File: config.mk
export PLATFORM = ihp-sg13g2
export DESIGN_NAME = matvec_engine
export DESIGN_NICKNAME = d
export VERILOG_FILES = /design/src/rtl/matvec_engine.sv
export SDC_FILE = /design/constraint.sdc
export NUM_CORES = 2
export LEC_CHECK = 0
export BUFFER_PORTS_ARGS = -buffer_cell sg13g2_buf_2
export CORE_MARGIN = 20
export CORE_UTILIZATION = 55
export DETAILED_ROUTE_END_ITERATION = 16
export PLACE_DENSITY = 0.74
export SLEW_MARGIN = 20
export SYNTH_ARGS = -nofsm -noshare
export SYNTH_HDL_FRONTEND = slang
export SYNTH_SLANG_ARGS = --single-unit
File: constraint.sdc
create_clock -name clk -period 6.9 [get_ports clk]
set_input_delay 1.38 -clock clk [delete_from_list [all_inputs] [get_ports clk]]
set_output_delay 1.38 -clock clk [all_outputs]
set_load 0.05 [all_outputs]
File: src/rtl/matvec_engine.sv
// Matrix-vector multiply engine: ROWS parallel MAC lanes, one column per cycle,
// results latched at completion and read back through a row-select port.
module matvec_engine #(
    parameter int unsigned ROWS = 8,
    parameter int unsigned COLS = 8,
    parameter int unsigned DW   = 8,
    parameter int unsigned AW   = 24,
    localparam int unsigned ADDR_W = (ROWS * COLS > 1) ? $clog2(ROWS * COLS) : 1,
    localparam int unsigned ROW_W  = (ROWS > 1) ? $clog2(ROWS) : 1
) (
    input  logic              clk,
    input  logic              rst_n,
    input  logic              wr_en,
    input  logic              wr_sel,
    input  logic [ADDR_W-1:0] wr_addr,
    input  logic [DW-1:0]     wr_data,
    input  logic              signed_mode,
    input  logic              start,
    output logic              busy,
    output logic              done,
    output logic              ovf,
    input  logic [ROW_W-1:0]  rd_row,
    output logic [AW-1:0]     rd_data
);

    localparam int unsigned COL_W  = (COLS > 1) ? $clog2(COLS) : 1;
    localparam int unsigned PW     = 2 * DW;
    localparam int unsigned AEXT_W = ADDR_W + 1;
    localparam int unsigned REXT_W = ROW_W + 1;
    localparam logic [COL_W-1:0]  COL_LAST = COL_W'(COLS - 1);
    localparam logic [AEXT_W-1:0] A_SIZE   = AEXT_W'(ROWS * COLS);
    localparam logic [REXT_W-1:0] R_SIZE   = REXT_W'(ROWS);

    typedef enum logic [1:0] {
        IDLE    = 2'd0,
        COMPUTE = 2'd1,
        FINISH  = 2'd2
    } state_e;

    state_e           state_q, state_d;
    logic [COL_W-1:0] col_q, col_d;
    logic             mode_q, mode_d;
    logic             ovf_q, ovf_d;
    logic             busy_q, busy_d;
    logic             done_q, done_d;
    logic [AW-1:0]    acc_q [ROWS];
    logic [AW-1:0]    acc_d [ROWS];
    logic [AW-1:0]    res_q [ROWS];
    logic [AW-1:0]    res_d [ROWS];
    logic [DW-1:0]    a_q   [ROWS*COLS];
    logic [DW-1:0]    b_q   [COLS];

    logic [AW-1:0]    prod_c  [ROWS];
    logic [AW:0]      sum_c   [ROWS];
    logic             any_ovf_c;
    logic             a_addr_ok_c;
    logic             row_ok_c;

    // Operand writes are blocked only while lanes are consuming columns
    assign a_addr_ok_c = ({1'b0, wr_addr} < A_SIZE);

    // Operand storage: A matrix (row-major) and B vector
    always_ff @(posedge clk or negedge rst_n) begin
        if (!rst_n) begin
            for (int i = 0; i < int'(ROWS * COLS); i++) a_q[i] <= '0;
            for (int i = 0; i < int'(COLS); i++) b_q[i] <= '0;
        end else if (wr_en && (state_q != COMPUTE)) begin
            if (!wr_sel) begin
                if (a_addr_ok_c) a_q[wr_addr] <= wr_data;
            end else begin
                b_q[wr_addr[COL_W-1:0]] <= wr_data;
            end
        end
    end

    // Per-lane product for the current column, extended to AW and added to the accumulator
    always_comb begin
        logic [ADDR_W-1:0]   idx;
        logic signed [PW-1:0] sprod;
        logic [PW-1:0]        uprod;
        logic                 lane_ovf;
        any_ovf_c = 1'b0;
        for (int r = 0; r < int'(ROWS); r++) begin
            idx   = ADDR_W'(r * int'(COLS)) + ADDR_W'(col_q);
            sprod = PW'($signed(a_q[idx])) * PW'($signed(b_q[col_q]));
            uprod = PW'(a_q[idx]) * PW'(b_q[col_q]);
            if (mode_q) begin
                prod_c[r] = AW'(sprod);
            end else begin
                prod_c[r] = AW'(uprod);
            end
            sum_c[r] = {1'b0, acc_q[r]} + {1'b0, prod_c[r]};
            if (mode_q) begin
                lane_ovf = (acc_q[r][AW-1] == prod_c[r][AW-1]) &&
                           (sum_c[r][AW-1] != acc_q[r][AW-1]);
            end else begin
                lane_ovf = sum_c[r][AW];
            end
            any_ovf_c = any_ovf_c | lane_ovf;
        end
    end

    // Next-state, datapath and output decode
    always_comb begin
        state_d = state_q;
        col_d   = col_q;
        mode_d  = mode_q;
        ovf_d   = ovf_q;
        busy_d  = 1'b0;
        done_d  = 1'b0;
        for (int r = 0; r < int'(ROWS); r++) begin
            acc_d[r] = acc_q[r];
            res_d[r] = res_q[r];
        end
        case (state_q)
            IDLE: begin
                if (start) begin
                    state_d = COMPUTE;
                    col_d   = '0;
                    mode_d  = signed_mode;
                    ovf_d   = 1'b0;
                    for (int r = 0; r < int'(ROWS); r++) acc_d[r] = '0;
                end
            end
            COMPUTE: begin
                for (int r = 0; r < int'(ROWS); r++) acc_d[r] = sum_c[r][AW-1:0];
                if (any_ovf_c) ovf_d = 1'b1;
                if (col_q == COL_LAST) begin
                    state_d = FINISH;
                    col_d   = '0;
                    for (int r = 0; r < int'(ROWS); r++) res_d[r] = sum_c[r][AW-1:0];
                end else begin
                    col_d = col_q + COL_W'(1);
                end
            end
            FINISH: begin
                state_d = IDLE;
            end
            default: begin
                state_d = IDLE;
            end
        endcase
        busy_d = (state_d == COMPUTE);
        done_d = (state_d == FINISH);
    end

    // Control, accumulator and result registers
    always_ff @(posedge clk or negedge rst_n) begin
        if (!rst_n) begin
            state_q <= IDLE;
            col_q   <= '0;
            mode_q  <= 1'b0;
            ovf_q   <= 1'b0;
            busy_q  <= 1'b0;
            done_q  <= 1'b0;
            for (int r = 0; r < int'(ROWS); r++) begin
                acc_q[r] <= '0;
                res_q[r] <= '0;
            end
        end else begin
            state_q <= state_d;
            col_q   <= col_d;
            mode_q  <= mode_d;
            ovf_q   <= ovf_d;
            busy_q  <= busy_d;
            done_q  <= done_d;
            for (int r = 0; r < int'(ROWS); r++) begin
                acc_q[r] <= acc_d[r];
                res_q[r] <= res_d[r];
            end
        end
    end

    // Result readback; out-of-range rows read as zero
    assign row_ok_c = ({1'b0, rd_row} < R_SIZE);
    assign rd_data  = row_ok_c ? res_q[rd_row] : '0;

    assign busy = busy_q;
    assign done = done_q;
    assign ovf  = ovf_q;

endmodule

==> metrics.cfg <==
[floorplanning]
design.die.area_um2 = 383100
taps = 0
die_y_um = 619.0
core_um2 = 332300
rows = 152
die_w_um = 619.0
start_util_pct = 55.48
boundaryPins = 50

[critical_path]
worst-setup-path-type = flip-flop to flip-flop
slowest_stage = xor2_1
slowest_delay_ns = 0.38
start_kind = flip-flop
critPathLaunch = col_q[1]
crit_top_cell = xnor2_1
r2r-start = col_q[1]
crit_end = ovf
crit_arrival_ns = 6.85
r2r_end = ovf
cp_max_fo = 8
required_ns = 7.16
crit_path_end_kind = flip-flop
r2r_cells = 33
ff2ff_setup_slack_ns = 0.32

[power]
total_power_mw = 30.81
peakVddDrop_uv = 7926
leakagePower_nw = 10450
powerDensity_nw_per_um2 = 170.0

[cts]
clkSinkCount = 967
root_buffer = buf_16
hold_buffers = 0
cts_tree = built
cts_htree_levels = 5
clk_latency_ns = 0.43
clockBufferDepth = 4
path_clk_slew_ns = 0.03
cts_inserted_buffers = 171

[placed_design]
dp_hpwl_um = 365100
routabilityCongestion = 0.5640
place_ws_ns = 0.01736
portBuffers = 49

[timing]
fin_crit_ns = 6.582
slew_headroom_pct = 61.07
hold_viol = 0
whs_ns = 0.2816
rsz0062_at_grt = true
skew_ns = 0.02927
post-route-period-util_pct = 95.38
fin_setup_tns_ns = 0
max_slew.worst_pin.slew_ns = 0.9760
fmax_ghz = 0.1519
drv_fanout = 1
layout_setup_ws_ns = 0.3185
finalSetupViolCount = 0
slew_viol_final = 0

[detailed_routing]
drtIter0Drc = 8648
dr_wl_metal3_um = 198300
highest_layer = Metal5
viasPerCell = 7.601
ant_nets = 0
wl_um = 453100
wl_per_cell_um = 35.45
wl_metal4_um = 46540
first_pass_iters = 6
drc = 0
wl_metal2_um = 204300
vias = 97150

[grt]
grt_pass1_wl_um = 666600
antenna_found_initial = 0
grt_usage_pct = 14.54
grt_max_degree = 17
grt.overflow.total = 0
grt_pass1_vias = 89790

[min_path]
hold_path_class = flip-flop to flip-flop

[synth]
ys_seq_area_share_pct = 25.70
synth_ff_type = dfrbpq_1
synth_common_cells = 1425 x nand2_1, 1170 x buf_1, 1154 x o21ai_1
synth_top_area_cell = dfrbpq_1
syn_area_um2 = 184400
synth_cells = 13350
syn_avg_cell_area_um2 = 13.81
synth_top_area_share_pct = 25.70
synth_area_leaders = dfrbpq_1 26%, mux2_1 8.9%, xnor2_1 8.3%
syn_nets = 13370
synth.most_common_cell = nand2_1
ys_warn_count = 1
ys_ff_latch = 967
ys_types = 43

[finish]
drive_gt1_share_pct = 3.663
area_growth_pct = -1.693
nNetsFinal = 12790
fillers = 18140

[status]
status = finished with violations
violations = fanout limit

[flow_run]
maxCapViolations = 0

logic make-up (layout without fill, tap and decap cells):
family / after synthesis / after routing / synth area share, %
and+or+nand+nor: 4583 / 4583 / 21.60
AOI/OAI and AO/OA: 2862 / 2862 / 15.97
buffers and inverters: 2368 / 1796 / 12.29
xor gates and xnor gates: 1473 / 1473 / 11.60
muxes: 1095 / 1095 / 12.85
DFF: 967 / 967 / 25.70
other: 0 / 4 / 0
routing by layer:
layer	vias up	GRT usage, %
Metal5	-	0.2234
Metal4	274	1.876
Metal3	5760	23.25
Metal2	46020	33.87
Metal1	45100	-
timing repair:
action                                 in CTS  in global routing
gates resized for setup                     1                 17
setup endpoints to repair                   1                117
endpoints found under the hold margin       0                  0
setup buffers                               0                 52
pin swaps                                   0                 23
critical path: cells and delay by family (launching register included):
family	cells	cell delay (ns)
XOR/XNOR	6	1.47
buffers and inverters	6	1.15
multiplexers	3	0.74
flip-flops	1	0.33
AO/OA/AOI/OAI	7	1.07
AND/OR/NAND/NOR	11	1.65
final cells by class:
cell class / count / area [um2] / share of cell area (%)
diodes: 4 / 21.77 / 0.01201
clock buffers: 179 / 8098 / 4.468
inverters: 395 / 2161 / 1.192
multi-input cells: 10010 / 114400 / 63.11
flip-flops and latches: 967 / 47370 / 26.14
repair buffers: 1222 / 9201 / 5.076
metrics by stage:
step	instances	area (um2)	util, %
floorplan	13350	184400	-
global placement	12550	172600	51.94
detailed placement	12550	172600	51.94
CTS	12720	180700	54.38
global route	12780	181200	54.53
finish	12780	181200	54.54
flip-flops by register name, summed over array words and instances (netlist names):
name	cells
col_q	3
done	1
res_q	192
b_q	64
mode_q	1
a_q	512
state_q	1
ovf	1
acc_q	192
layout by cell type, fill, tap and decap left out, types with 40 or more instances in the layout:
cell and instances:
buf_1 1080, o21ai_1 1154, or2_1 182, buf_2 130, and2_1 341, mux2_1 898, a22oi_1 372, a21o_1 313
and4_1 58, a221oi_1 264, a21oi_1 715, nand3b_1 61, nor2b_1 165, xor2_1 413, or3_1 91, nor4_1 117
buf_16 178, dfrbpq_1 967, and3_1 89, nand4_1 189, nor3_1 312, mux4_1 191, nand2b_1 217, nand2_1 1423
xnor2_1 1060, inv_1 391, nor2_1 830, nand3_1 384, a21oi_2 40
power by group:
group	total [mW]	switching [mW]	internal, mW
clock network	5.64	1.86	3.76
logic	15.3	9.68	5.57
registers	9.92	0.649	9.27
total	30.8	12.2	18.6
worst min-delay path by stage:
| stage | slack (ns) | cells past startpoint | end | start |
|---|---|---|---|---|
| 2_1_floorplan | 0.26 | 2 | res_q[89] | res_q[89] |
| 3_3_place_gp | 0.27 | 2 | res_q[131] | res_q[131] |
| 3_5_place_dp | 0.28 | 2 | res_q[132] | res_q[132] |
| 4_1_cts | 0.28 | 2 | res_q[132] | res_q[132] |
| 5_1_grt | 0.29 | 2 | res_q[42] | res_q[42] |
| 6_report | 0.28 | 2 | res_q[187] | res_q[187] |
Power figures use the tool's default switching activity.
